This run uses the IHP SG13G2 PDK with a modified .lib file. The gates' delay, capacitance and power values were changed, so the results differ from those of the original IHP SG13G2. The other PDK files (.lef, .gds, wire RC) are unchanged.

**config.mk**
```make
export PLATFORM = ihp-sg13g2
export DESIGN_NAME = output_display
export DESIGN_NICKNAME = d
export VERILOG_FILES = /design/src/rtl/output_display.sv
export SDC_FILE = /design/constraint.sdc
export NUM_CORES = 1
export LEC_CHECK = 0
export BUFFER_PORTS_ARGS = -buffer_cell sg13g2_buf_2
export CAP_MARGIN = 15
export CORE_MARGIN = 17
export CORE_UTILIZATION = 25
export DETAILED_ROUTE_END_ITERATION = 7
export LIB_FILES = /design/modified/sg13g2_stdcell_typ_1p20V_25C.lib
export PLACE_DENSITY = 0.43
export SLEW_MARGIN = 20
export SYNTH_ARGS = -nofsm -noshare
export SYNTH_HDL_FRONTEND = slang
export SYNTH_SLANG_ARGS = --single-unit
```
**constraint.sdc**
```tcl
create_clock -name clk -period 3.14 [get_ports clk]
set_input_delay 0 -clock clk [delete_from_list [all_inputs] [get_ports clk]]
set_output_delay 0 -clock clk [all_outputs]
set_load 0.02 [all_outputs]
```
**src/rtl/output_display.sv**
```systemverilog
// output_display: shows each 8-bit OUT value as unsigned decimal on a
// 3-digit multiplexed 7-segment display. A sequential double-dabble
// converter builds the BCD digits, a one-deep pending slot holds the latest
// value that arrives mid-conversion, and a refresh counter scans the digits.
module output_display #(
    parameter int unsigned REFRESH_DIV      = 13500,
    parameter bit          SEG_ACTIVE_LOW   = 1'b1,
    parameter bit          DIGIT_ACTIVE_LOW = 1'b1
) (
    input  logic        clk,
    input  logic        rst_n,
    input  logic [7:0]  value,
    input  logic        value_valid,
    output logic        busy,
    output logic [11:0] bcd,
    output logic [6:0]  seg,
    output logic [2:0]  digit_en
);

    typedef enum logic [1:0] {
        ST_IDLE   = 2'd0,
        ST_SHIFT  = 2'd1,
        ST_COMMIT = 2'd2
    } state_e;

    localparam int unsigned   CNT_W    = (REFRESH_DIV > 1) ? $clog2(REFRESH_DIV) : 1;
    localparam logic [CNT_W-1:0] REF_LAST = CNT_W'(REFRESH_DIV - 1);
    localparam logic [6:0]    SEG_OFF  = SEG_ACTIVE_LOW ? 7'h7F : 7'h00;
    localparam logic [2:0]    DIG_OFF  = DIGIT_ACTIVE_LOW ? 3'b111 : 3'b000;

    // Double-dabble correction: a nibble of 5 or more would overflow past 9
    // after doubling, so pre-add 3 to carry into the next decade.
    function automatic logic [3:0] add3(input logic [3:0] n);
        return (n >= 4'd5) ? (n + 4'd3) : n;
    endfunction

    // Active-high segment pattern {g,f,e,d,c,b,a} for one decimal digit.
    function automatic logic [6:0] seg_decode(input logic [3:0] d);
        logic [6:0] s;
        case (d)
            4'd0:    s = 7'h3F;
            4'd1:    s = 7'h06;
            4'd2:    s = 7'h5B;
            4'd3:    s = 7'h4F;
            4'd4:    s = 7'h66;
            4'd5:    s = 7'h6D;
            4'd6:    s = 7'h7D;
            4'd7:    s = 7'h07;
            4'd8:    s = 7'h7F;
            4'd9:    s = 7'h6F;
            default: s = 7'h00;
        endcase
        return s;
    endfunction

    // ------------------------------------------------------------------
    // Converter state
    // ------------------------------------------------------------------
    state_e      state_q,    state_d;
    logic [7:0]  bin_q,      bin_d;
    logic [11:0] work_q,     work_d;
    logic [2:0]  shcnt_q,    shcnt_d;
    logic [7:0]  pend_q,     pend_d;
    logic        pend_vld_q, pend_vld_d;
    logic [11:0] bcd_q,      bcd_d;
    logic [11:0] work_adj;

    // Next-state logic for the converter FSM, shift datapath and pending slot.
    always_comb begin
        // NOTE: every variable gets a default before any branch so no path
        // leaves it unassigned; otherwise synthesis would infer a latch.
        state_d    = state_q;
        bin_d      = bin_q;
        work_d     = work_q;
        shcnt_d    = shcnt_q;
        pend_d     = pend_q;
        pend_vld_d = pend_vld_q;
        bcd_d      = bcd_q;
        work_adj   = {add3(work_q[11:8]), add3(work_q[7:4]), add3(work_q[3:0])};

        case (state_q)
            ST_IDLE: begin
                // A fresh strobe beats the pending value, which is then stale.
                if (value_valid) begin
                    bin_d      = value;
                    work_d     = '0;
                    shcnt_d    = '0;
                    pend_vld_d = 1'b0;
                    state_d    = ST_SHIFT;
                end else if (pend_vld_q) begin
                    bin_d      = pend_q;
                    work_d     = '0;
                    shcnt_d    = '0;
                    pend_vld_d = 1'b0;
                    state_d    = ST_SHIFT;
                end
            end
            ST_SHIFT: begin
                {work_d, bin_d} = {work_adj, bin_q} << 1;
                shcnt_d         = shcnt_q + 3'd1;
                if (shcnt_q == 3'd7) begin
                    state_d = ST_COMMIT;
                end
            end
            ST_COMMIT: begin
                bcd_d   = work_q;
                state_d = ST_IDLE;
            end
            default: begin
                state_d = ST_IDLE;
            end
        endcase

        // Strobes during a conversion park in the pending slot; latest wins.
        if (value_valid && (state_q != ST_IDLE)) begin
            pend_d     = value;
            pend_vld_d = 1'b1;
        end
    end

    // Converter registers.
    always_ff @(posedge clk or negedge rst_n) begin
        if (!rst_n) begin
            state_q    <= ST_IDLE;
            bin_q      <= '0;
            work_q     <= '0;
            shcnt_q    <= '0;
            pend_q     <= '0;
            pend_vld_q <= 1'b0;
            bcd_q      <= '0;
        end else begin
            // NOTE: non-blocking assignments so every register samples the
            // pre-edge values; blocking here would create ordering races.
            state_q    <= state_d;
            bin_q      <= bin_d;
            work_q     <= work_d;
            shcnt_q    <= shcnt_d;
            pend_q     <= pend_d;
            pend_vld_q <= pend_vld_d;
            bcd_q      <= bcd_d;
        end
    end

    // ------------------------------------------------------------------
    // Display scan
    // ------------------------------------------------------------------
    logic [CNT_W-1:0] refresh_q, refresh_d;
    logic [1:0]       idx_q,     idx_d;
    logic [6:0]       seg_q,     seg_d;
    logic [2:0]       den_q,     den_d;
    logic [3:0]       cur_digit;
    logic             cur_blank;
    logic [2:0]       cur_onehot;
    logic [6:0]       seg_raw;

    // Refresh counter and digit index: advance the slot every REFRESH_DIV cycles.
    always_comb begin
        refresh_d = refresh_q + 1'b1;
        idx_d     = idx_q;
        if (refresh_q == REF_LAST) begin
            refresh_d = '0;
            idx_d     = (idx_q == 2'd2) ? 2'd0 : (idx_q + 2'd1);
        end
    end

    // Segment/digit select for the current slot, with leading-zero blanking.
    always_comb begin
        cur_digit  = 4'd0;
        cur_blank  = 1'b1;
        cur_onehot = 3'b000;
        case (idx_q)
            2'd0: begin
                cur_digit  = bcd_q[3:0];
                cur_blank  = 1'b0;
                cur_onehot = 3'b001;
            end
            2'd1: begin
                cur_digit  = bcd_q[7:4];
                cur_blank  = (bcd_q[11:4] == 8'd0);
                cur_onehot = 3'b010;
            end
            2'd2: begin
                cur_digit  = bcd_q[11:8];
                cur_blank  = (bcd_q[11:8] == 4'd0);
                cur_onehot = 3'b100;
            end
            default: begin
                cur_digit  = 4'd0;
                cur_blank  = 1'b1;
                cur_onehot = 3'b000;
            end
        endcase
        seg_raw = cur_blank ? 7'h00 : seg_decode(cur_digit);
        seg_d   = SEG_ACTIVE_LOW ? ~seg_raw : seg_raw;
        den_d   = DIGIT_ACTIVE_LOW ? ~cur_onehot : cur_onehot;
    end

    // Scan registers; seg/digit_en lag the index by one cycle.
    always_ff @(posedge clk or negedge rst_n) begin
        if (!rst_n) begin
            refresh_q <= '0;
            idx_q     <= 2'd0;
            seg_q     <= SEG_OFF;
            den_q     <= DIG_OFF;
        end else begin
            refresh_q <= refresh_d;
            idx_q     <= idx_d;
            seg_q     <= seg_d;
            den_q     <= den_d;
        end
    end

    assign busy     = (state_q != ST_IDLE);
    assign bcd      = bcd_q;
    assign seg      = seg_q;
    assign digit_en = den_q;

endmodule

```
**ihp-sg13g2_excerpts/config.mk**
```make
# From ihp-sg13g2/config.mk (excerpt)
# A value set with ?= is a default, which the design's own settings replace.
export DONT_USE_CELLS += \
sg13g2_lgcp_1 \
sg13g2_sighold \
sg13g2_slgcp_1 \
sg13g2_dfrbp_2
export IO_PLACER_V ?= Metal2
export IO_PLACER_H ?= Metal3
export MIN_ROUTING_LAYER    ?= Metal2
export MAX_ROUTING_LAYER    ?= Metal5
```
**ihp-sg13g2_excerpts/tech.lef**
```lef
# From ihp-sg13g2/lef/sg13g2_tech.lef (excerpt)
LAYER Metal2
  TYPE ROUTING ;
  DIRECTION VERTICAL ;
  PITCH 0.48 ;
  WIDTH 0.20 ;
END Metal2
LAYER Metal3
  TYPE ROUTING ;
  DIRECTION HORIZONTAL ;
  PITCH 0.42 ;
  WIDTH 0.20 ;
END Metal3
LAYER Metal4
  TYPE ROUTING ;
  DIRECTION VERTICAL ;
  PITCH 0.48 ;
  WIDTH 0.20 ;
END Metal4
LAYER Metal5
  TYPE ROUTING ;
  DIRECTION HORIZONTAL ;
  PITCH 0.42 ;
  WIDTH 0.20 ;
END Metal5
# From ihp-sg13g2/lef/sg13g2_stdcell.lef (excerpt)
SITE CoreSite
  CLASS CORE ;
  SIZE 0.48 BY 3.78 ;
END CoreSite
```
**ihp-sg13g2_excerpts/setRC.tcl**
```tcl
# From ihp-sg13g2/setRC.tcl (excerpt)
# Resistance in kohm and capacitance in pF, per um of wire. Final timing uses extracted values instead.
set_layer_rc -layer Metal2 -resistance 2.53519E-03 -capacitance 1.69121E-04
set_layer_rc -layer Metal3 -resistance 1.54329E-03 -capacitance 1.82832E-04
set_layer_rc -layer Metal4 -resistance 6.31424E-04 -capacitance 1.66454E-04
set_layer_rc -layer Metal5 -resistance 6.84051E-04 -capacitance 8.57431E-05
set_wire_rc -signal -resistance 2.07259E-03 -capacitance 1.73072E-04
set_wire_rc -clock -resistance 2.48603E-03 -capacitance 1.44812E-04
```
**ihp-sg13g2_excerpts/modified/cells.lib**
```liberty
/* Modified .lib (not the original IHP SG13G2 values) */
/* Excerpt of the modified library that the flow read. Cells: for some kinds of gate, the type with
   the most instances after synthesis. It also covers part of the worst setup path after layout.
   Some of that path's arcs have their delay table, with only the index points near the path's slews
   and loads. The other tables are samples, cut to their first index points. Other cells, attributes
   and tables are omitted. */
/* /design/modified/sg13g2_stdcell_typ_1p20V_25C.lib (modified) */
library (sg13g2_stdcell_typ_1p20V_25C) {
  delay_model : table_lookup;
  capacitive_load_unit (1,pf);
  leakage_power_unit : "1pW";
  time_unit : "1ns";
  voltage_unit : "1V";
  nom_voltage : 1.2;
  power_lut_template (POWER_7x7ds1) {
    variable_1 : input_transition_time;
    variable_2 : total_output_net_capacitance;
  }
  lu_table_template (TIMING_DELAY_7x7ds1) {
    variable_1 : input_net_transition;
    variable_2 : total_output_net_capacitance;
  }
  power_lut_template (passive_POWER_7x1ds1) {
    variable_1 : input_transition_time;
  }
  cell (sg13g2_a22oi_1) {
    area : 10.8486;
    cell_leakage_power : 159.695;
    pin (Y) {
      direction : "output";
      function : "!((A1*A2)+(B1*B2))";
      max_capacitance : 0.3;
      timing () {
        related_pin : "A1";
        timing_sense : negative_unate;
        timing_type : combinational;
        cell_rise (TIMING_DELAY_7x7ds1) {
          index_1 ("0.0186, 0.0966");
          index_2 ("0.001, 0.0234");
          values ( \
            "0.0443417, 0.152151", \
            "0.067263, 0.179462" \
          );
        }
      }
    }
    pin (A1) {
      direction : "input";
      capacitance : 0.00425195;
    }
    pin (A2) {
      direction : "input";
      capacitance : 0.0042411;
    }
    pin (B1) {
      direction : "input";
      capacitance : 0.00416188;
    }
    pin (B2) {
      direction : "input";
      capacitance : 0.00413108;
    }
  }
  cell (sg13g2_and2_1) {
    area : 9.072;
    cell_leakage_power : 149.995;
    pin (X) {
      direction : "output";
      function : "(A*B)";
      max_capacitance : 0.3;
      timing () {
        related_pin : "A";
        timing_sense : positive_unate;
        timing_type : combinational;
        cell_rise (TIMING_DELAY_7x7ds1) {
          index_1 ("0.0186, 0.0966");
          index_2 ("0.001, 0.0234");
          values ( \
            "0.0424304, 0.0864525", \
            "0.0630318, 0.107677" \
          );
        }
      }
    }
    pin (A) {
      direction : "input";
      capacitance : 0.00350873;
    }
    pin (B) {
      direction : "input";
      capacitance : 0.00349985;
    }
  }
  cell (sg13g2_buf_1) {
    area : 7.2576;
    cell_leakage_power : 142.309;
    pin (X) {
      direction : "output";
      function : "A";
      max_capacitance : 0.3;
      timing () {
        related_pin : "A";
        timing_sense : positive_unate;
        timing_type : combinational;
        cell_rise (TIMING_DELAY_7x7ds1) {
          index_1 ("0.0966, 0.174, 0.3294");
          index_2 ("0.001, 0.0234, 0.039, 0.0648");
          values ( \
            "0.0779958, 0.140274, 0.181302, 0.248809", \
            "0.0975607, 0.160532, 0.201482, 0.269102", \
            "0.124934, 0.190542, 0.231415, 0.298729" \
          );
        }
      }
    }
    pin (A) {
      direction : "input";
      capacitance : 0.00330455;
    }
  }
  cell (sg13g2_dfrbpq_1) {
    area : 48.9888;
    cell_leakage_power : 714.722;
    pin (Q) {
      direction : "output";
      function : "IQ";
      max_capacitance : 0.3;
      timing () {
        related_pin : "CLK";
        timing_sense : non_unate;
        timing_type : rising_edge;
        cell_fall (TIMING_DELAY_7x7ds1) {
          index_1 ("0.0186, 0.0966");
          index_2 ("0.0234, 0.039");
          values ( \
            "0.156838, 0.182798", \
            "0.18514, 0.211202" \
          );
        }
      }
    }
    pin (CLK) {
      direction : "input";
      capacitance : 0.00365598;
      internal_power () {
        rise_power (passive_POWER_7x1ds1) {
          index_1 ("0.0186, 0.0966, 0.174");
          values ( \
            "0.0104945, 0.0101275, 0.0101526" \
          );
        }
      }
    }
    pin (D) {
      direction : "input";
      capacitance : 0.0018739;
    }
    pin (RESET_B) {
      direction : "input";
      capacitance : 0.00671439;
    }
    ff (IQ,IQN) {
      clear : "RESET_B'";
      clocked_on : "CLK";
      next_state : "D";
    }
  }
  cell (sg13g2_inv_1) {
    area : 5.4432;
    cell_leakage_power : 73.7137;
    pin (Y) {
      direction : "output";
      function : "!(A)";
      max_capacitance : 0.3;
      timing () {
        related_pin : "A";
        timing_sense : negative_unate;
        timing_type : combinational;
        cell_rise (TIMING_DELAY_7x7ds1) {
          index_1 ("0.0186, 0.0966, 0.174");
          index_2 ("0.001, 0.0234");
          values ( \
            "0.0193308, 0.0798031", \
            "0.0374434, 0.119736", \
            "0.0464917, 0.151368" \
          );
        }
      }
    }
    pin (A) {
      direction : "input";
      capacitance : 0.00412913;
    }
  }
  cell (sg13g2_mux2_1) {
    area : 18.144;
    cell_leakage_power : 436.02;
    pin (X) {
      direction : "output";
      function : "(!S*A0)+(S*A1)";
      max_capacitance : 0.3;
      timing () {
        related_pin : "A0";
        timing_sense : positive_unate;
        timing_type : combinational;
        cell_rise (TIMING_DELAY_7x7ds1) {
          index_1 ("0.0186, 0.0966");
          index_2 ("0.001, 0.0234");
          values ( \
            "0.0754296, 0.142855", \
            "0.109336, 0.177079" \
          );
        }
      }
      internal_power () {
        related_pin : "S";
        rise_power (POWER_7x7ds1) {
          index_1 ("0.0186, 0.0966, 0.174");
          index_2 ("0.001, 0.0234, 0.039");
          values ( \
            "0.00689835, 0.0071876, 0.0072085", \
            "0.00682893, 0.00710351, 0.0071479", \
            "0.00680521, 0.00702599, 0.00707281" \
          );
        }
      }
    }
    pin (A0) {
      direction : "input";
      capacitance : 0.00336447;
    }
    pin (A1) {
      direction : "input";
      capacitance : 0.00349038;
    }
    pin (S) {
      direction : "input";
      capacitance : 0.00611088;
    }
  }
  cell (sg13g2_nand2_1) {
    area : 7.2576;
    cell_leakage_power : 131.618;
    pin (Y) {
      direction : "output";
      function : "!(A*B)";
      max_capacitance : 0.3;
      timing () {
        related_pin : "A";
        timing_sense : negative_unate;
        timing_type : combinational;
        cell_rise (TIMING_DELAY_7x7ds1) {
          index_1 ("0.0186, 0.0966");
          index_2 ("0.001, 0.0234");
          values ( \
            "0.022718, 0.0868603", \
            "0.0437056, 0.129513" \
          );
        }
      }
    }
    pin (A) {
      direction : "input";
      capacitance : 0.00392486;
    }
    pin (B) {
      direction : "input";
      capacitance : 0.00405024;
    }
  }
  cell (sg13g2_nor2_1) {
    area : 7.2576;
    cell_leakage_power : 138.482;
    pin (Y) {
      direction : "output";
      function : "!(A+B)";
      max_capacitance : 0.3;
      timing () {
        related_pin : "A";
        timing_sense : negative_unate;
        timing_type : combinational;
        cell_rise (TIMING_DELAY_7x7ds1) {
          index_1 ("0.0186, 0.0966");
          index_2 ("0.001, 0.0234, 0.039");
          values ( \
            "0.0293635, 0.121042, 0.183887", \
            "0.0459274, 0.142828, 0.205885" \
          );
        }
      }
    }
    pin (A) {
      direction : "input";
      capacitance : 0.00325353;
    }
    pin (B) {
      direction : "input";
      capacitance : 0.00312339;
    }
  }
  cell (sg13g2_o21ai_1) {
    area : 9.072;
    cell_leakage_power : 105.111;
    pin (Y) {
      direction : "output";
      function : "!((A1+A2)*B1)";
      max_capacitance : 0.3;
      timing () {
        related_pin : "A2";
        timing_sense : negative_unate;
        timing_type : combinational;
        cell_rise (TIMING_DELAY_7x7ds1) {
          index_1 ("0.0186, 0.0966");
          index_2 ("0.0234, 0.039");
          values ( \
            "0.207709, 0.310787", \
            "0.241912, 0.345327" \
          );
        }
      }
      internal_power () {
        related_pin : "B1";
        rise_power (POWER_7x7ds1) {
          index_1 ("0.0186, 0.0966");
          index_2 ("0.001, 0.0234");
          values ( \
            "0.00150174, 0.00195714", \
            "0.00136574, 0.00174785" \
          );
        }
      }
    }
    pin (A1) {
      direction : "input";
      capacitance : 0.00377614;
    }
    pin (A2) {
      direction : "input";
      capacitance : 0.00374147;
    }
    pin (B1) {
      direction : "input";
      capacitance : 0.00359479;
    }
  }
  cell (sg13g2_or2_1) {
    area : 9.072;
    cell_leakage_power : 152.81;
    pin (X) {
      direction : "output";
      function : "(A+B)";
      max_capacitance : 0.3;
      timing () {
        related_pin : "B";
        timing_sense : positive_unate;
        timing_type : combinational;
        cell_fall (TIMING_DELAY_7x7ds1) {
          index_1 ("0.0186, 0.0966");
          index_2 ("0.001, 0.0234");
          values ( \
            "0.0834358, 0.146271", \
            "0.114438, 0.178112" \
          );
        }
      }
    }
    pin (A) {
      direction : "input";
      capacitance : 0.002765;
    }
    pin (B) {
      direction : "input";
      capacitance : 0.00257277;
    }
  }
  cell (sg13g2_xor2_1) {
    area : 14.5152;
    cell_leakage_power : 173.728;
    pin (X) {
      direction : "output";
      function : "(A^B)";
      max_capacitance : 0.3;
      timing () {
        related_pin : "A";
        timing_sense : non_unate;
        timing_type : combinational;
        cell_rise (TIMING_DELAY_7x7ds1) {
          index_1 ("0.0186, 0.0966, 0.174");
          index_2 ("0.001, 0.0234, 0.039");
          values ( \
            "0.0399338, 0.129654, 0.191102", \
            "0.0593909, 0.152162, 0.21381", \
            "0.071298, 0.171108, 0.233273" \
          );
        }
      }
    }
    pin (A) {
      direction : "input";
      capacitance : 0.00683687;
    }
    pin (B) {
      direction : "input";
      capacitance : 0.00611138;
    }
  }
}
```
Results with the modified .lib:
=== Word level (Yosys, flattened, before mapping) ===
Memory sizes are Yosys's and may differ from the RTL's.
Index checks and enable logic that the tools add are counted.
W data, S select, Z words.

* Register bits: 72
* Bits in read-only memories: 112
* Input bits: 11
* Output and inout bits: 23
* Logic and storage cells: 65
* Memories: 1

{| class="wikitable"
|+ Memories
! memory !! words !! bits a word !! rd ports !! clocked after Yosys merged registers in !! wr ports !! line !! text
|-
| (no name shown) || 16 || 7 || 1 || 0 || 0 || 40 || <nowiki>case (d)</nowiki>
|}

* $add $sub $neg: 6
* $lt $le $gt $ge: 3
* Eq/ne operators: 8
* Mux-type cells: 24
* Bitwise logic cells: 2
* Reductions and logical operators: 10

{| class="wikitable"
|+ Operator list
! operator !! number
|-
| $mux W12 || 2
|-
| $pmux W12 S2 || 1
|-
| $mux W8 || 2
|-
| $pmux W8 S2 || 1
|-
| $add A14 B1 Y14 const B || 1
|-
| $eq A14 B14 Y1 const B || 1
|-
| $mux W14 || 1
|-
| $ge A4 B3 Y1 const B || 3
|-
| $pmux W4 S3 || 1
|-
| $mux W3 || 3
|-
| $pmux W3 S3 || 1
|-
| $add A4 B2 Y4 const B || 2
|-
| $logic_not A8 Y1 || 1
|-
| $mux W2 || 4
|-
| $mux W4 || 2
|-
| $mux W7 || 1
|-
| $not A7 Y7 || 1
|-
| $pmux W3 S2 || 1
|-
| $reduce_bool A2 Y1 || 3
|-
| $eq A2 B1 Y1 const B || 2
|-
| $eq A2 B2 Y1 const B || 2
|-
| $logic_not A2 Y1 || 2
|-
| $logic_not A4 Y1 || 1
|-
| $pmux W2 S2 || 1
|-
| other kinds (11) || 13
|}

=== Logic depth before layout (Yosys ltp) ===
An unclocked memory read counts as a cell.

* Depth in word-level cells: 5
* Mapped depth: 7
* Gate-level depth less buffers: 5

=== Worst setup path before layout ===
OpenSTA, ideal clock, no wires.

* Path type: flip-flop to flip-flop
* From: register idx_q[1]
* To: register seg_q[4], in the netlist seg[4]
* Setup time: 0.092 ns
* Arrival time: 0.943 ns
* Data required time: 3.048 ns
* Setup slack: 2.106 ns
* Cell stages (with the launch flop): 7
* Buffers on the path: 1
* Clock period less this slack: 1.034 ns
* Path through: dfrbpq_1 > buf_16 > mux2_1 > a22oi_1 > a21oi_2 > or2_2 > nor3_2

* Word-level cells in the longest chain between the ends: 5
* Elaborated cells on any way between the ends: 8
* Classes of those cells: eq/ne (2); mux (3); bitwise (1); reduce/logical (1); memory (1)

{| class="wikitable"
|+ RTL lines
! item !! line !! text
|-
| from (decl) || 148 || <nowiki>logic [1:0] idx_q, idx_d;</nowiki>
|-
| from (signal assigned) || 207 || <nowiki>idx_q <= idx_d;</nowiki>
|-
| $eq A2 B2 Y1, or another cell as far along || 171 || <nowiki>case (idx_q)</nowiki>
|-
| $pmux W4 S3 || 171 ||
|-
| $mem_v2 Z16 W7 || - ||
|-
| $mux W7 * || 193 || <nowiki>seg_raw = cur_blank ? 7'h00 : seg_decode(cur_digit);</nowiki>
|-
| $not A7 Y7 * || 194 || <nowiki>seg_d = SEG_ACTIVE_LOW ? ~seg_raw : seg_raw;</nowiki>
|-
| to (signal assigned) || 208 || <nowiki>seg_q <= seg_d;</nowiki>
|-
| to (decl) || 149 || <nowiki>logic [6:0] seg_q, seg_d;</nowiki>
|}

Every way passes the cells marked *; elsewhere a longest branch is shown, timed or not.
A chain may end at the register's enable or synchronous reset.

=== Worst setup path in the final report ===
* From: register pend_vld_q
* To: register work_q[9]

* Word-level cells in the longest chain between the ends: 2

{| class="wikitable"
|+ RTL lines
! item !! line !! text
|-
| from (decl) || 64 || <nowiki>logic pend_vld_q, pend_vld_d;</nowiki>
|-
| from (signal assigned) || 139 || <nowiki>pend_vld_q <= pend_vld_d;</nowiki>
|-
| $ne A3 B3 Y1 (no line) || - ||
|-
| $reduce_and A2 Y1 (no line) || - ||
|-
| to (signal assigned) || 136 || <nowiki>work_q <= work_d;</nowiki>
|-
| to (decl) || 61 || <nowiki>logic [11:0] work_q, work_d;</nowiki>
|}

No other way between the ends.

=== Cells and area after synthesis, for the excerpt's cell types ===
{| class="wikitable"
|+ Instances and area
! library cell !! number !! area of all instances (µm²)
|-
| dfrbpq_1 || 72 || 3527.2
|-
| inv_1 || 30 || 163.3
|-
| o21ai_1 || 28 || 254.0
|-
| nand2_1 || 28 || 203.2
|-
| nor2_1 || 26 || 188.7
|-
| mux2_1 || 21 || 381.0
|-
| a22oi_1 || 20 || 217.0
|-
| xor2_1 || 9 || 130.6
|-
| buf_1 || 9 || 65.3
|-
| and2_1 || 3 || 27.2
|-
| or2_1 || 2 || 18.1
|-
| types not in the excerpt (18) || 91 || 994.3
|-
| all cells || 339 || 6170.0
|}

=== Worst setup path after layout, arc by arc ===
Loads are pin plus wire capacitance. Wire resistance can move a delay away from a plain table lookup.

* Path type: flip-flop to flip-flop
* Launch clock arrival: 0.3267 ns

{| class="wikitable"
|+ Arc by arc
! library cell !! arc !! transitions !! input wire delay (ns) !! slew at the input (ns) !! load (pF) !! arc delay (ns)
|-
| dfrbpq_1 || CLK -> Q || rise -> fall || 0.0000 || 0.0286 || 0.0384 || 0.1849
|-
| or2_1 || B -> X || fall -> fall || 0.0003 || 0.0921 || 0.0097 || 0.1373
|-
| o21ai_1 || A2 -> Y || fall -> rise || 0.0001 || 0.0455 || 0.0322 || 0.2775
|-
| buf_1 || A -> X || rise -> rise || 0.0005 || 0.3258 || 0.0281 || 0.2018
|-
| buf_1 || A -> X || rise -> rise || 0.0005 || 0.1147 || 0.0497 || 0.2132
|-
| o21ai_1 || A1 -> Y || rise -> fall || 0.0012 || 0.1946 || 0.0042 || 0.1053
|-
| o21ai_1 || B1 -> Y || fall -> rise || 0.0000 || 0.0607 || 0.0023 || 0.0424
|}

* Arrival time: 1.4917 ns
* Data required time: 3.3725 ns
* Setup slack: 1.8808 ns

Results with the modified .lib:
==> flow_summary_export.csv <==
group,metric,value,unit
worst_setup_path,path_buf_inv,2,
sta,finalHoldViolCount,0,
floorplanning,die_area,0.0365,mm^2
detailed_routing,drt_iter0_drc,97,
worst_setup_path,worstSetupEndpointType,"flop",
flow_run,cap_violations,0,
worst_setup_path,required,3.37,ns
floorplanning,rows,41,
clocking,cts_buffers,17,
synthesis,seq_area_frac_synth,0.572,
worst_setup_path,critPathArrivalTime,1.49,ns
placement,preCtsSetupSlack,1.89,ns
layout,syn2layout_area_growth,21.7,%
global_route,grt_max_degree,17,
floorplanning,core,0.0243,mm^2
global_route,grt_pass1_vias,2664,
sta,slew_violations,0,
power,p_total,3160,uW
worst_setup_path,crit_top_cell,"o21ai_1",
clocking,cts_tree,"built",
power,ir_drop,7.75,mV
global_route,antenna_found_initial,0,
layout,drive_gt1_frac,0.160,
clocking,cts_resized,0,
clocking,post-cts-setup-buffers,0,
sta,tns,0,ns
worst_setup_path,critPathKind,"reg -> reg",
floorplanning,n_tap_cell,0,
placement,place_area,0.00652,mm^2
sta,slew_headroom,0.854,
clocking,numClockSinks,72,
clocking,path_clk_slew,0.03,ns
detailed_routing,routed_wl,10100,um
floorplanning,chipHeight,191,um
floorplanning,initial_utilization,0.254,
clocking,clock_path_buffers,2,
detailed_routing,antenna_left,0,
run_status,status,"finished with violations",
clocking,cts-root-buf,"buf_8",
detailed_routing,drt-vias-per-instance,5.99,
synthesis,syn_avg_cell_area,18.2,um^2
placement,dpl.hpwl,7770,um
synthesis,synth-seq-cells,72,
global_route,grt_first_pass_wirelength,16800,um
sta,drv_fanout,1,
worst_setup_path,r2r-start,"pend_vld_q$_DFFE_PN0P_",
layout,finish.net_count,425,
floorplanning,num_io_pins,34,
detailed_routing,vias,2516,
sta,setup_viol,0,
synthesis,yosysWarningCount,1,
sta,max_slew.worst_pin.slew,0.367,ns
floorplanning,die_x,191,um
synthesis,syn_inst,339,
placement,globalplace.congestion,0.465,
worst_setup_path,slowest_delay,0.28,ns
power,p_per_area,421,mW/mm^2
hold_path,hold_class,"in -> reg",
sta,rsz0062_at_grt,"no",
sta,finClkSkew,0.00472,ns
worst_setup_path,crit_path_start_kind,"flop",
worst_setup_path,crit_fanout,8,
run_status,violations,"fanout limit",
sta,period_share,0.401,
worst_setup_path,slowest_stage,"o21ai_1",
detailed_routing,routedWlPerCell,24.1,um
synthesis,syn_area,0.00617,mm^2
global_route,grt_usage,0.0401,
placement,portBuffers,33,
synthesis,synth_cell_types,29,
layout,design_area,0.00751,mm^2
layout,stdcell_count,420,
worst_setup_path,crit_path_start,"pend_vld_q$_DFFE_PN0P_",
sta,fmax,0.794,GHz
clocking,clkLatencyLatePin,0.33,ns
worst_setup_path,critical-path-top-delay-family,"compound AO/OA/AOI/OAI gates",
sta,fin_ws,1.88,ns
detailed_routing,drc_errors,0,
worst_setup_path,crit_chain,"or2_1 > o21ai_1 > buf_1 > buf_1 > o21ai_1 > o21ai_1",
power,p_leak,1.14,uW
sta,min_period,1.26,ns
clocking,htree_num_levels,4,
layout,antenna_cells,0,
synthesis,syn-num-nets,350,
hold_path,hold_path.startpoint,"value[2]",
detailed_routing,drtPass1Iterations,4,
global_route,grt_overflow_total,0,
placement,dp_cells,385,
[layout make-up]
class	count	area (um^2)
inverters	30	163
flip-flops and latches	72	3530
fillers	1615	16700
repair buffers	68	644
multi-input cells	225	2350
clock buffers	25	822
[where the power goes]
part	internal (uW)	switching, uW
Sequential	1470	152
Clock	540	404
Combinational	232	363
[through the flow]
step                       util  hold slack (ns)
after floorplan               -           0.0728
after global placement    0.269            0.190
after detailed placement  0.269            0.190
after CTS                 0.310            0.191
after global routing      0.310            0.197
final                     0.310            0.202
[cell families after synthesis]
family	after synthesis	synth area share
xor gates and xnor gates	14	0.0329
buffers and inverters	42	0.0473
and+or+nand+nor	119	0.167
muxes	25	0.0747
DFF	72	0.572
AOI/OAI and AO/OA	67	0.106
[timing repair]
item / in CTS / in global routing
setup endpoints to repair: 0 / 0
hold buffers: 10 / 0
hold endpoints to repair: 18 / 0
[sequential cells by signal, indices dropped and copies added, names as in the netlist, 3 cells and up]
register / count
refresh_q: 14
seg: 7
pend_q: 8
bin_q: 8
digit_en: 3
shcnt_q: 3
work_q: 12
bcd: 12
[path summary, 6_finish.rpt]
path / end / slack (ns) / cells after the start
hold / removal: pend_q[2]$_DFFE_PN0P_ / 0.20 / 3
max in group asynchronous: refresh_q[12]$_DFF_PN0_ / 2.00 / 6
hold reg to reg: refresh_q[1]$_DFF_PN0_ / 0.21 / 1
setup / recovery: work_q[9]$_DFFE_PN0P_ / 1.88 / 6
min in group asynchronous: shcnt_q[0]$_DFFE_PN0P_ / 0.21 / 2
setup reg to reg: work_q[9]$_DFFE_PN0P_ / 1.88 / 6
[tightest hold or removal path: stages]
cell and delay [ns]:
dlygate4sd3_1 0.33, buf_2 0.07, mux2_1 0.08
[layer usage]
layer	routed length [um]	track usage
Metal2	5300	0.0953
Metal3	4770	0.0677
Metal4	60	0
Metal5	0	0
[Yosys cell counts]
cell       n  area (um^2)
xor2_1     9          131
buf_2      2         18.1
xnor2_1    5         72.6
mux2_2     4         79.8
inv_1     30          163
a21o_1     2         25.4
nor4_1     4         43.5
nand3_1    5         45.4
a22oi_1   20          217
and3_1     1         12.7
and2_1     3         27.2
a21oi_2    1         14.5
a21oi_1   16          145
nor2_1    26          189
nand3b_1   2         25.4
o21ai_1   28          254
buf_1      9         65.3
nor3_1    12          109
or2_1      2         18.1
or2_2      1         10.9
mux2_1    21          381
nor2b_1   16          145
dfrbpq_1  72         3530
nand2b_1  10         90.7
nand2_1   28          203
buf_16     1         45.4
nor2b_2    1         12.7
nand4_1    6         65.3
nor3_2     2         32.7
[layout by cell type, fill, tap and decap left out, drive strengths merged, types with 3 or more instances in the layout]
| master | Yosys | final |
|---|---|---|
| and2 | 3 | 3 |
| inv | 30 | 30 |
| a21oi | 17 | 17 |
| nor3 | 14 | 14 |
| buf | 12 | 83 |
| nand3 | 5 | 5 |
| nand2 | 28 | 28 |
| or2 | 3 | 3 |
| nand4 | 6 | 6 |
| dfrbpq | 72 | 72 |
| nor4 | 4 | 4 |
| nand2b | 10 | 10 |
| dlygate4sd3 | 0 | 10 |
| xor2 | 9 | 9 |
| nor2 | 26 | 26 |
| mux2 | 25 | 25 |
| nor2b | 17 | 17 |
| a22oi | 20 | 20 |
| xnor2 | 5 | 5 |
| o21ai | 28 | 28 |
Note: power is estimated with default switching activity, not from simulation.
